The PDK used here is IHP SG13G2 with a modified .lib file: the timing, capacitance and power values were changed, while the .lef, .gds and wire RC files are unchanged. All results below are for the modified .lib, and differ from what the original PDK gives.

--- config.mk ---
export PLATFORM = ihp-sg13g2
export DESIGN_NAME = shadow_chain_pattern_gen
export DESIGN_NICKNAME = d
export VERILOG_FILES = /design/src/rtl/shadow_chain_pattern_gen.sv
export SDC_FILE = /design/constraint.sdc
export NUM_CORES = 2
export LEC_CHECK = 0
export ABC_AREA = 1
export BUFFER_PORTS_ARGS = -buffer_cell sg13g2_buf_2
export CORE_MARGIN = 20
export CORE_UTILIZATION = 45
export CTS_CLUSTER_SIZE = 4
export DETAILED_ROUTE_END_ITERATION = 10
export LIB_FILES = /design/modified/sg13g2_stdcell_typ_1p20V_25C.lib
export PLACE_DENSITY = 0.65
export SLEW_MARGIN = 20
export SYNTH_ARGS = -nofsm -noshare
export SYNTH_HDL_FRONTEND = slang
export SYNTH_SLANG_ARGS = --single-unit
export TNS_END_PERCENT = 20
--- constraint.sdc ---
create_clock -name sh_clk -period 2 [get_ports sh_clk]
set_input_delay 0.2 -clock sh_clk [delete_from_list [all_inputs] [get_ports sh_clk]]
set_output_delay 0.2 -clock sh_clk [all_outputs]
set_load 0.01 [all_outputs]
--- src/rtl/shadow_chain_pattern_gen.sv ---
// Synthetic serial-chain source: NUM_CHAINS independent shifters emitting one of
// four deterministic patterns per dump, with per-chain stall, valid and done.
module shadow_chain_pattern_gen #(
    parameter int          NUM_CHAINS = 32,
    parameter int          CHAIN_LEN  = 64,
    parameter logic [15:0] TAG        = 16'hCDEF,
    parameter logic [31:0] LFSR_POLY  = 32'h80200003
) (
    input  logic                  sh_clk,
    input  logic                  sh_rst,
    input  logic                  start,
    input  logic [1:0]            mode,
    input  logic [31:0]           seed,
    input  logic [NUM_CHAINS-1:0] dump_en,
    output logic [NUM_CHAINS-1:0] ch_out,
    output logic [NUM_CHAINS-1:0] ch_out_vld,
    output logic [NUM_CHAINS-1:0] ch_out_done,
    output logic                  busy,
    output logic [7:0]            dump_seq
);

    typedef enum logic [1:0] {M_COUNT, M_LFSR, M_WALK, M_ALT} mode_e;
    typedef enum logic {ST_IDLE, ST_SHIFT} state_e;

    localparam int            CW   = 11;
    localparam logic [CW-1:0] LAST = CW'(CHAIN_LEN - 1);

    mode_e                  mode_l;
    logic [7:0]             seq_l;
    logic                   start_acc;
    logic [NUM_CHAINS-1:0]  shifting;

    function automatic logic [31:0] lfsr_init(input logic [31:0] sd, input logic [31:0] idx);
        logic [31:0] s;
        s = sd ^ idx;
        return (s == 32'h0) ? 32'h1 : s;
    endfunction

    function automatic logic [31:0] lfsr_step(input logic [31:0] s);
        return {1'b0, s[31:1]} ^ (s[0] ? LFSR_POLY : 32'h0);
    endfunction

    // Done is folded in so busy stays high through the final bit's cycle.
    assign start_acc = start & ~busy;
    assign busy      = (|shifting) | (|ch_out_done);

    always_ff @(posedge sh_clk) begin
        if (sh_rst) begin
            dump_seq <= 8'd0;
        end else if (start_acc) begin
            dump_seq <= dump_seq + 8'd1;
        end
    end

    always_ff @(posedge sh_clk) begin
        if (start_acc) begin
            mode_l <= mode_e'(mode);
            seq_l  <= dump_seq;
        end
    end

    for (genvar i = 0; i < NUM_CHAINS; i++) begin : g_chain
        localparam logic [7:0]    CH_ID    = 8'(i);
        localparam logic [31:0]   CH_MASK  = 32'(i);
        localparam logic [CW-1:0] WALK_POS = CW'(i % CHAIN_LEN);

        state_e        st, st_nxt;
        logic [CW-1:0] cnt, cnt_nxt;
        logic [31:0]   lfsr, lfsr_nxt;
        logic [31:0]   word;
        logic          pat_bit;
        logic          out_q, out_nxt;
        logic          vld_q, vld_nxt;
        logic          done_q, done_nxt;

        assign word = {TAG, CH_ID, seq_l};

        always_comb begin
            case (mode_l)
                M_COUNT: pat_bit = word[cnt[4:0]];
                M_LFSR:  pat_bit = lfsr[0];
                M_WALK:  pat_bit = (cnt == WALK_POS);
                default: pat_bit = ~cnt[0];
            endcase
        end

        always_comb begin
            st_nxt   = st;
            cnt_nxt  = cnt;
            lfsr_nxt = lfsr;
            out_nxt  = out_q;
            vld_nxt  = 1'b0;
            done_nxt = 1'b0;
            case (st)
                ST_IDLE: begin
                    if (start_acc) begin
                        st_nxt   = ST_SHIFT;
                        cnt_nxt  = '0;
                        lfsr_nxt = lfsr_init(seed, CH_MASK);
                    end
                end
                default: begin
                    if (dump_en[i]) begin
                        out_nxt  = pat_bit;
                        vld_nxt  = 1'b1;
                        cnt_nxt  = cnt + 1'b1;
                        lfsr_nxt = lfsr_step(lfsr);
                        if (cnt == LAST) begin
                            done_nxt = 1'b1;
                            st_nxt   = ST_IDLE;
                        end
                    end
                end
            endcase
        end

        always_ff @(posedge sh_clk) begin
            if (sh_rst) begin
                st     <= ST_IDLE;
                out_q  <= 1'b0;
                vld_q  <= 1'b0;
                done_q <= 1'b0;
            end else begin
                st     <= st_nxt;
                out_q  <= out_nxt;
                vld_q  <= vld_nxt;
                done_q <= done_nxt;
            end
        end

        // Counter and LFSR are reloaded on every accepted start.
        always_ff @(posedge sh_clk) begin
            cnt  <= cnt_nxt;
            lfsr <= lfsr_nxt;
        end

        assign ch_out[i]      = out_q;
        assign ch_out_vld[i]  = vld_q;
        assign ch_out_done[i] = done_q;
        assign shifting[i]    = (st == ST_SHIFT);
    end

endmodule

--- ihp-sg13g2_excerpts/config.mk ---
# From ihp-sg13g2/config.mk (excerpt)
# The design's config.mk overrides what is set with ?=.
export DONT_USE_CELLS += \
sg13g2_lgcp_1 \
sg13g2_sighold \
sg13g2_slgcp_1 \
sg13g2_dfrbp_2
export IO_PLACER_V ?= Metal2
export IO_PLACER_H ?= Metal3
export CORE_MARGIN ?= 17.5
export PLACE_DENSITY ?= 0.65
export MIN_ROUTING_LAYER    ?= Metal2
export MAX_ROUTING_LAYER    ?= Metal5
--- ihp-sg13g2_excerpts/tech.lef ---
# From ihp-sg13g2/lef/sg13g2_tech.lef (excerpt)
LAYER Metal2
  TYPE ROUTING ;
  DIRECTION VERTICAL ;
  PITCH 0.48 ;
  WIDTH 0.20 ;
END Metal2
LAYER Metal3
  TYPE ROUTING ;
  DIRECTION HORIZONTAL ;
  PITCH 0.42 ;
  WIDTH 0.20 ;
END Metal3
LAYER Metal4
  TYPE ROUTING ;
  DIRECTION VERTICAL ;
  PITCH 0.48 ;
  WIDTH 0.20 ;
END Metal4
LAYER Metal5
  TYPE ROUTING ;
  DIRECTION HORIZONTAL ;
  PITCH 0.42 ;
  WIDTH 0.20 ;
END Metal5
# From ihp-sg13g2/lef/sg13g2_stdcell.lef (excerpt)
SITE CoreSite
  CLASS CORE ;
  SIZE 0.48 BY 3.78 ;
END CoreSite
--- ihp-sg13g2_excerpts/setRC.tcl ---
# From ihp-sg13g2/setRC.tcl (excerpt)
# kohm/um and pF/um, for estimates until the routed wires are extracted.
set_layer_rc -layer Metal2 -resistance 2.53519E-03 -capacitance 1.69121E-04
set_layer_rc -layer Metal3 -resistance 1.54329E-03 -capacitance 1.82832E-04
set_layer_rc -layer Metal4 -resistance 6.31424E-04 -capacitance 1.66454E-04
set_layer_rc -layer Metal5 -resistance 6.84051E-04 -capacitance 8.57431E-05
set_wire_rc -signal -resistance 2.07259E-03 -capacitance 1.73072E-04
set_wire_rc -clock -resistance 2.48603E-03 -capacitance 1.44812E-04
--- ihp-sg13g2_excerpts/modified/cells.lib ---
/* modified .lib: these are not the original PDK's values */
/* Excerpt of the modified library that the flow read. Cells: for some kinds of gate, the type with
   the most total area after synthesis. Some cells of the worst setup path after synthesis are
   included. Some of that path's arcs have their delay table, with only the index points near the
   path's slews and loads. Of an arc's conditions, only those that set its delay on the path are
   kept. Further tables are examples, with their first few index points only. Other cells,
   attributes and tables are omitted. */
/* /design/modified/sg13g2_stdcell_typ_1p20V_25C.lib (modified) */
library (sg13g2_stdcell_typ_1p20V_25C) {
  delay_model : table_lookup;
  capacitive_load_unit (1,pf);
  leakage_power_unit : "1pW";
  time_unit : "1ns";
  voltage_unit : "1V";
  input_threshold_pct_fall : 50;
  input_threshold_pct_rise : 50;
  nom_voltage : 1.2;
  output_threshold_pct_fall : 50;
  output_threshold_pct_rise : 50;
  slew_lower_threshold_pct_fall : 20;
  slew_lower_threshold_pct_rise : 20;
  slew_upper_threshold_pct_fall : 80;
  slew_upper_threshold_pct_rise : 80;
  power_lut_template (POWER_7x7ds1) {
    variable_1 : input_transition_time;
    variable_2 : total_output_net_capacitance;
  }
  lu_table_template (TIMING_DELAY_7x7ds1) {
    variable_1 : input_net_transition;
    variable_2 : total_output_net_capacitance;
  }
  power_lut_template (passive_POWER_7x1ds1) {
    variable_1 : input_transition_time;
  }
  cell (sg13g2_a21o_1) {
    area : 12.7008;
    pin (X) {
      direction : "output";
      function : "((A1*A2)+B1)";
      timing () {
        related_pin : "A2";
        timing_sense : positive_unate;
        timing_type : combinational;
        when : "!B1";
        cell_fall (TIMING_DELAY_7x7ds1) {
          index_1 ("0.0186, 0.0966");
          index_2 ("0.001, 0.0234");
          values ( \
            "0.066365, 0.108922", \
            "0.0869906, 0.129982" \
          );
        }
      }
    }
    pin (A1) {
      direction : "input";
      capacitance : 0.00250017;
    }
    pin (A2) {
      direction : "input";
      capacitance : 0.00258275;
    }
    pin (B1) {
      direction : "input";
      capacitance : 0.0024211;
    }
  }
  cell (sg13g2_a21oi_1) {
    area : 9.072;
    cell_leakage_power : 132.793;
    pin (Y) {
      direction : "output";
      function : "!((A1*A2)+B1)";
      internal_power () {
        related_pin : "B1";
        rise_power (POWER_7x7ds1) {
          index_1 ("0.0186, 0.0966, 0.174");
          index_2 ("0.001, 0.0234, 0.039");
          values ( \
            "0.00178587, 0.00214219, 0.00210932", \
            "0.00173854, 0.00194401, 0.00198226", \
            "0.00186117, 0.00188305, 0.00193043" \
          );
        }
      }
    }
    pin (A1) {
      direction : "input";
      capacitance : 0.00277281;
    }
    pin (A2) {
      direction : "input";
      capacitance : 0.00280553;
    }
    pin (B1) {
      direction : "input";
      capacitance : 0.00264803;
    }
  }
  cell (sg13g2_and3_1) {
    area : 12.7008;
    cell_leakage_power : 126.129;
    pin (X) {
      direction : "output";
      function : "(A*B*C)";
      timing () {
        related_pin : "A";
        timing_sense : positive_unate;
        timing_type : combinational;
        cell_rise (TIMING_DELAY_7x7ds1) {
          index_1 ("0.0186, 0.0966");
          index_2 ("0.001, 0.0234, 0.039");
          values ( \
            "0.0665263, 0.122476, 0.155009", \
            "0.090058, 0.146385, 0.179131" \
          );
        }
      }
    }
    pin (A) {
      direction : "input";
      capacitance : 0.00172429;
    }
    pin (B) {
      direction : "input";
      capacitance : 0.0017098;
    }
    pin (C) {
      direction : "input";
      capacitance : 0.00171529;
    }
  }
  cell (sg13g2_buf_1) {
    area : 7.2576;
    cell_leakage_power : 102.595;
    pin (X) {
      direction : "output";
      function : "A";
    }
    pin (A) {
      direction : "input";
      capacitance : 0.00158437;
    }
  }
  cell (sg13g2_buf_8) {
    area : 23.5872;
    pin (X) {
      direction : "output";
      function : "A";
      timing () {
        related_pin : "A";
        timing_sense : positive_unate;
        timing_type : combinational;
        cell_fall (TIMING_DELAY_7x7ds1) {
          index_1 ("0.0186, 0.0966");
          index_2 ("0.001, 0.1872, 0.312");
          values ( \
            "0.0409765, 0.0835796, 0.106796", \
            "0.0651287, 0.108518, 0.131774" \
          );
        }
      }
    }
    pin (A) {
      direction : "input";
      capacitance : 0.00599605;
    }
  }
  cell (sg13g2_dfrbpq_1) {
    area : 48.9888;
    cell_leakage_power : 525.831;
    pin (Q) {
      direction : "output";
      function : "IQ";
      timing () {
        related_pin : "CLK";
        timing_sense : non_unate;
        timing_type : rising_edge;
        cell_fall (TIMING_DELAY_7x7ds1) {
          index_1 ("0.0186, 0.0966");
          index_2 ("0.001, 0.0234");
          values ( \
            "0.140399, 0.190297", \
            "0.174624, 0.224636" \
          );
        }
      }
    }
    pin (CLK) {
      direction : "input";
      capacitance : 0.00216035;
      internal_power () {
        rise_power (passive_POWER_7x1ds1) {
          index_1 ("0.0186, 0.0966");
          values ( \
            "0.00994212, 0.00959445" \
          );
        }
      }
    }
    pin (D) {
      direction : "input";
      capacitance : 0.0011073;
    }
    pin (RESET_B) {
      direction : "input";
      capacitance : 0.00396759;
    }
    ff (IQ,IQN) {
      clear : "RESET_B'";
      clocked_on : "CLK";
      next_state : "D";
    }
  }
  cell (sg13g2_inv_1) {
    area : 5.4432;
    cell_leakage_power : 57.9629;
    pin (Y) {
      direction : "output";
      function : "!(A)";
      timing () {
        related_pin : "A";
        timing_sense : negative_unate;
        timing_type : combinational;
        cell_rise (TIMING_DELAY_7x7ds1) {
          index_1 ("0.0186, 0.0966, 0.174");
          index_2 ("0.001, 0.0234");
          values ( \
            "0.0213873, 0.0882928", \
            "0.0414267, 0.132474", \
            "0.0514377, 0.167471" \
          );
        }
      }
    }
    pin (A) {
      direction : "input";
      capacitance : 0.00278143;
    }
  }
  cell (sg13g2_nand2_1) {
    area : 7.2576;
    cell_leakage_power : 80.4331;
    pin (Y) {
      direction : "output";
      function : "!(A*B)";
      internal_power () {
        related_pin : "B";
        rise_power (POWER_7x7ds1) {
          index_1 ("0.0186, 0.0966");
          index_2 ("0.001, 0.0234, 0.039");
          values ( \
            "0.00170715, 0.00183627, 0.00181467", \
            "0.00157364, 0.00171714, 0.00172169" \
          );
        }
      }
    }
    pin (A) {
      direction : "input";
      capacitance : 0.00259734;
    }
    pin (B) {
      direction : "input";
      capacitance : 0.00268031;
    }
  }
  cell (sg13g2_nand3_1) {
    area : 9.072;
    pin (Y) {
      direction : "output";
      function : "!(A*B*C)";
      timing () {
        related_pin : "C";
        timing_sense : negative_unate;
        timing_type : combinational;
        cell_fall (TIMING_DELAY_7x7ds1) {
          index_1 ("0.0186, 0.0966");
          index_2 ("0.001, 0.0234");
          values ( \
            "0.052579, 0.177112", \
            "0.0762615, 0.205862" \
          );
        }
      }
    }
    pin (A) {
      direction : "input";
      capacitance : 0.00259179;
    }
    pin (B) {
      direction : "input";
      capacitance : 0.00270854;
    }
    pin (C) {
      direction : "input";
      capacitance : 0.00268125;
    }
  }
  cell (sg13g2_nor2_1) {
    area : 7.2576;
    cell_leakage_power : 83.7527;
    pin (Y) {
      direction : "output";
      function : "!(A+B)";
      timing () {
        related_pin : "B";
        timing_sense : negative_unate;
        timing_type : combinational;
        cell_rise (TIMING_DELAY_7x7ds1) {
          index_1 ("0.0186, 0.0966");
          index_2 ("0.001, 0.0234, 0.039");
          values ( \
            "0.0350893, 0.166205, 0.255397", \
            "0.0577351, 0.201156, 0.290447" \
          );
        }
      }
    }
    pin (A) {
      direction : "input";
      capacitance : 0.00307109;
    }
    pin (B) {
      direction : "input";
      capacitance : 0.00294825;
    }
  }
  cell (sg13g2_o21ai_1) {
    area : 9.072;
    cell_leakage_power : 111.443;
    pin (Y) {
      direction : "output";
      function : "!((A1+A2)*B1)";
      timing () {
        related_pin : "A1";
        timing_sense : negative_unate;
        timing_type : combinational;
        cell_rise (TIMING_DELAY_7x7ds1) {
          index_1 ("0.0186, 0.0966");
          index_2 ("0.001, 0.0234");
          values ( \
            "0.0681783, 0.2281", \
            "0.0972553, 0.261153" \
          );
        }
      }
    }
    pin (A1) {
      direction : "input";
      capacitance : 0.00293325;
    }
    pin (A2) {
      direction : "input";
      capacitance : 0.00290632;
    }
    pin (B1) {
      direction : "input";
      capacitance : 0.00279238;
    }
  }
  cell (sg13g2_or4_1) {
    area : 14.5152;
    cell_leakage_power : 68.26;
    pin (X) {
      direction : "output";
      function : "(A+B+C+D)";
      timing () {
        related_pin : "A";
        timing_sense : positive_unate;
        timing_type : combinational;
        cell_rise (TIMING_DELAY_7x7ds1) {
          index_1 ("0.0186, 0.0966, 0.174");
          index_2 ("0.001, 0.0234, 0.039");
          values ( \
            "0.0587685, 0.119356, 0.157797", \
            "0.0962481, 0.156703, 0.195157", \
            "0.122147, 0.183676, 0.22199" \
          );
        }
      }
    }
    pin (A) {
      direction : "input";
      capacitance : 0.00214792;
    }
    pin (B) {
      direction : "input";
      capacitance : 0.00207263;
    }
    pin (C) {
      direction : "input";
      capacitance : 0.00204544;
    }
    pin (D) {
      direction : "input";
      capacitance : 0.0019773;
    }
  }
  cell (sg13g2_tiehi) {
    area : 7.2576;
    cell_leakage_power : 62.1307;
    pin (L_HI) {
      direction : "output";
      function : "1";
    }
  }
  cell (sg13g2_xnor2_1) {
    area : 14.5152;
    cell_leakage_power : 136.337;
    pin (Y) {
      direction : "output";
      function : "!(A^B)";
      timing () {
        related_pin : "A";
        timing_sense : non_unate;
        timing_type : combinational;
        cell_rise (TIMING_DELAY_7x7ds1) {
          index_1 ("0.0186, 0.0966");
          index_2 ("0.001, 0.0234");
          values ( \
            "0.0429729, 0.147268", \
            "0.0647309, 0.172681" \
          );
        }
      }
    }
    pin (A) {
      direction : "input";
      capacitance : 0.00382282;
    }
    pin (B) {
      direction : "input";
      capacitance : 0.00346005;
    }
  }
}
(results with the modified .lib)
The excerpt's cells in the synthesized netlist
Cells by type
  dfrbpq_1: number 1522, total area 74561.0 sq um
  a21oi_1: number 2645, total area 23995.4 sq um
  nand2_1: number 2261, total area 16409.4 sq um
  inv_1: number 1423, total area 7745.7 sq um
  buf_1: number 809, total area 5871.4 sq um
  nor2_1: number 730, total area 5298.0 sq um
  o21ai_1: number 257, total area 2331.5 sq um
  nand3_1: number 189, total area 1714.6 sq um
  buf_8: number 61, total area 1438.8 sq um
  xnor2_1: number 78, total area 1132.2 sq um
  a21o_1: number 70, total area 889.1 sq um
  and3_1: number 16, total area 203.2 sq um
  or4_1: number 2, total area 29.0 sq um
  tiehi: number 1, total area 7.3 sq um
  types not in the excerpt (24): number 1219, total area 13901.6 sq um
  all cells: number 11283, total area 155528.2 sq um

Slew, load and delay along the worst setup path after synthesis
Ideal clock, no wire load.
Launch
  path type: register -> register
  clock arrival at the launching flip-flop: 0.0000 ns
Arcs
  dfrbpq_1: arc CLK->Q, edges rise->fall, slew at the input 0.0000 ns, fanout 1, output load 0.0059 pF, arc delay 0.1431 ns
  buf_8: arc A->X, edges fall->fall, slew at the input 0.0260 ns, fanout 8, output load 0.0191 pF, arc delay 0.0474 ns
  inv_1: arc A->Y, edges fall->rise, slew at the input 0.0150 ns, fanout 1, output load 0.0061 pF, arc delay 0.0354 ns
  buf_8: arc A->X, edges rise->rise, slew at the input 0.0333 ns, fanout 9, output load 0.0244 pF, arc delay 0.0469 ns
  nand3_1: arc C->Y, edges rise->fall, slew at the input 0.0171 ns, fanout 1, output load 0.0029 pF, arc delay 0.0625 ns
  nor2_1: arc B->Y, edges fall->rise, slew at the input 0.0483 ns, fanout 1, output load 0.0028 pF, arc delay 0.0545 ns
  nand2_1: arc B->Y, edges rise->fall, slew at the input 0.0472 ns, fanout 1, output load 0.0059 pF, arc delay 0.0602 ns
  nor2_2: arc A->Y, edges fall->rise, slew at the input 0.0462 ns, fanout 2, output load 0.0044 pF, arc delay 0.0575 ns
  nand3_1: arc A->Y, edges rise->fall, slew at the input 0.0404 ns, fanout 1, output load 0.0025 pF, arc delay 0.0555 ns
  buf_4: arc A->X, edges fall->fall, slew at the input 0.0459 ns, fanout 9, output load 0.0330 pF, arc delay 0.0636 ns
  buf_8: arc A->X, edges fall->fall, slew at the input 0.0263 ns, fanout 10, output load 0.0256 pF, arc delay 0.0490 ns
  nand2_1: arc A->Y, edges fall->rise, slew at the input 0.0165 ns, fanout 1, output load 0.0027 pF, arc delay 0.0248 ns
  buf_4: arc A->X, edges rise->rise, slew at the input 0.0336 ns, fanout 6, output load 0.0248 pF, arc delay 0.0639 ns
  inv_4: arc A->Y, edges rise->fall, slew at the input 0.0274 ns, fanout 2, output load 0.0050 pF, arc delay 0.0214 ns
  buf_4: arc A->X, edges fall->fall, slew at the input 0.0124 ns, fanout 7, output load 0.0178 pF, arc delay 0.0462 ns
  buf_4: arc A->X, edges fall->fall, slew at the input 0.0185 ns, fanout 10, output load 0.0258 pF, arc delay 0.0517 ns
  a21o_1: arc A2->X, edges fall->fall, slew at the input 0.0224 ns, fanout 1, output load 0.0011 pF, arc delay 0.0676 ns
End of the path
  arrival time: 0.9514 ns
  required time: 1.8946 ns
  path slack: 0.9432 ns

(results with the modified .lib)
==> impl_results.md <==
- IO Pins: between 150 and 200
- Num rows: 154
- 1st-pass router iterations: 5
- Reg clk slew, reported paths: 10 ps
- Input/output buffers: 173
- Initial Util: 0.455
- Net switching power: ~46 mW
- CTS tree: built
- CTS max path bufs: 4
- TAP cells: 0
- DR vias: 77400
- Die width: 628 um
- Max Used Layer: Metal5
- CTS Buf Count: about 460
- Share of the synthesized area in the top cell type: 0.479
- Final instance area: ~190000 um^2
- Critical-path cell list: nor2_1 -> nand3_1 -> nor2_1 -> nand2_1 -> buf_1 -> nor2_2 -> nand3_1 -> buf_2 -> buf_2 -> buf_2 -> nand2_1 -> buf_1 -> buf_1 -> a21oi_1 -> nor2_1
- Detailed placement HPWL: 285000 um
- Peak supply drop: slightly below 40 mV
- Clk pwr share: 0.293
- Final worst path period share: 0.895
- CP required: 2140 ps
- Vias/cell: 5.72
- Final Setup Violations: 0
- Final Skew: 19.8 ps
- Total gr overflow: 0
- Slowest CP cell: dfrbpq_1
- Post-synth top area cell: dfrbpq_1
- Final Hold Vio Count: 0
- Fmax: 0.559 GHz
- Worst Setup SP: g_chain[7].st
- Yosys cell types: 38
- R2R Path Start: g_chain[7].st
- CP endpoint kind: flop
- 1st-iter DRT viols: ~4400
- Placed Area: roughly 170000 um^2
- Final antenna-violating net count: 0
- Worst slew pin tran: 548 ps
- CTS Sinks: 1522
- Largest net degree at the start of global routing: 17
- Final WL: 375000 um
- Pwr dens: 809 nW/um^2
- Die Height: 628 um
- Failing checks: max-fanout violations
- DIE AREA: 394000 um^2
- Worst rel slew slack: 0.781
- Total Routing Usage GR: 0.119
- Share of power burned in registers: 0.377
- RePlAce Congestion: 0.497
- RSZ-0062 raised after global routing: false
- Power Internal: 105 mW
- HP Start: dump_en[15]
- Critical path type: flop to flop
- Startpoint types: flop
- Status: finished with violations
- Max-fanout violation count: 2
- CP arrival: 1930 ps
- First-pass GRT wire length: 554000 um
- Setup WS pre-CTS: -78.3 ps
- Antenna violations before repair: 6
- Area grow syn2layout: 20.4%
- Sw Share: 0.304
- CTS H-tree lvls: 6
- Final worst slack: 210 ps
- Nets: 13600
- DR WL/cell: about 28 um
- DR WL Metal3: 175000 um
- CP Max Fanout: 7
- DRC viols: 0
- Worst skew pair latency: 270 ps
- Pins Over Slew Limit: 0
- Total Power: about 150 mW
- Synthesized instance count: 11300
- Ranking of synthesized cells by area: dfrbpq_1 48%, a21oi_1 15%, nand2_1 11%
- Synthesized cell area: about 160000 um^2
- Min Tclk post-route: 1790 ps
- Lkg Pwr: 11400 nW
- Core area: 342000 um^2
- Worst hold path class: input port to flop
- FF+latch count, synth: 1522
- CTS Root Buffer Type: buf_16
- DRT Metal2 WL: 180000 um
- Sequential share of the synthesized area: 0.479
- WL Metal4: 19700 um
- Proportion of layout cells with a drive suffix above 1: 0.0845
- Post-Synthesis Mean Instance Area: 13.8 um^2
- CP peak stage delay: roughly 230 ps
- Max-capacitance violation count: 0
- Syn. warnings: 1
- Logic pwr share: 0.330
- Vias in the first global route: 75000
per-layer routing:
metal / up-vias / global-route usage
Metal2: 35000 / 0.273
Metal5: - / 0.000119
Metal1: 39900 / -
Metal3: 2515 / 0.203
Metal4: 49 / 0.00718
per-stage QoR:
| step | cells | utilization | TNS (ps) | hold WS (ps) |
|---|---|---|---|---|
| after global placement | 13100 | 0.485 | -146 | 221 |
| after floorplan | 12800 | - | 0 | 214 |
| final | 13500 | 0.547 | 0 | 156 |
| after detailed placement | 13100 | 0.485 | -9290 | 230 |
| after CTS | 13500 | 0.547 | 0 | 41.8 |
| after global routing | 13500 | 0.547 | 0 | 7.59 |
final cells by class:
type                    instances  area (um^2)
flip-flops and latches       1522        74600
multi-input cells            6980        59900
tie cells                    1522        11000
inverters                    1503         8690
repair buffers               1537        12000
clock inverters                 1         7.26
clock buffers                 465        21100
diodes                          4         21.8
fillers                     19100       155000
power groups by stage:
stage,logic (mW),registers (mW),clock network [mW]
floorplan,37.8,55.0,0
global placement,47.1,56.9,0
detailed placement,48.9,57.1,0
CTS,49.4,57.0,44.5
global route,56.4,57.7,45.9
finish,50.0,57.0,44.4
worst paths after layout:
| path | end | slack [ps] | cells past startpoint |
|---|---|---|---|
| setup / recovery | g_chain[6].cnt[6] | 210 | 15 |
| hold / removal | g_chain[15].st | 160 | 4 |
| setup reg to reg | g_chain[6].cnt[6] | 210 | 15 |
| hold reg to reg | g_chain[7].cnt[7] | 230 | 2 |
worst max-delay path: cells and delay by family, from the launching register on:
| family | cells | cell delay [ps] |
|---|---|---|
| simple gates | 8 | 810 |
| compound gates | 1 | 60 |
| buf+inv | 6 | 560 |
| flops | 1 | 230 |
state kept, by name, summed over array words and instances (netlist names), 8 cells and up:
signal          count
g_chain.lfsr     1024
g_chain.cnt       352
g_chain.done_q     32
g_chain.out_q      32
g_chain.st         32
g_chain.vld_q      32
dump_seq            8
seq_l               8
cell usage after synthesis (all sizes together):
cell type	number
nand4	34
xor2	24
nand2	2338
or4	2
buf	1277
and2	16
or3	1
tiehi	1
inv	1503
a21oi	2650
nor3	83
or2	2
nand3	189
dfrbpq	1522
a221oi	39
nor2b	141
nor2	789
and3	16
nand3b	11
a21o	70
nor4	31
xnor2	78
o21ai	257
a22oi	154
nand2b	55
cell families after synthesis:
| logic type | share of synthesized area |
|---|---|
| xor gates and xnor gates | 0.00952 |
| and+or+nand+nor | 0.185 |
| AOI/OAI and AO/OA | 0.190 |
| DFF | 0.479 |
| other | 0.0000467 |
| buffers and inverters | 0.136 |
what timing repair did:
item,in CTS,in global routing
endpoints found under the hold margin,2,1
hold buffers,2,1
gates cloned,0,0
setup endpoints to repair,815,598
setup buffers,0,0
gates resized for setup,2,8
pin swaps,1,2
layout by cell type, fill, tap and decap left out, drive strengths merged, types with 55 or more instances in the layout:
| cell | count |
|---|---|
| a22oi | 154 |
| nand3 | 189 |
| nor2b | 141 |
| o21ai | 257 |
| buf | 1999 |
| tiehi | 1522 |
| a21o | 70 |
| dfrbpq | 1522 |
| a21oi | 2650 |
| nand2 | 2338 |
| inv | 1504 |
| nor3 | 83 |
| nand2b | 55 |
| nor2 | 789 |
| xnor2 | 78 |
(Power assumes the default switching activity.)
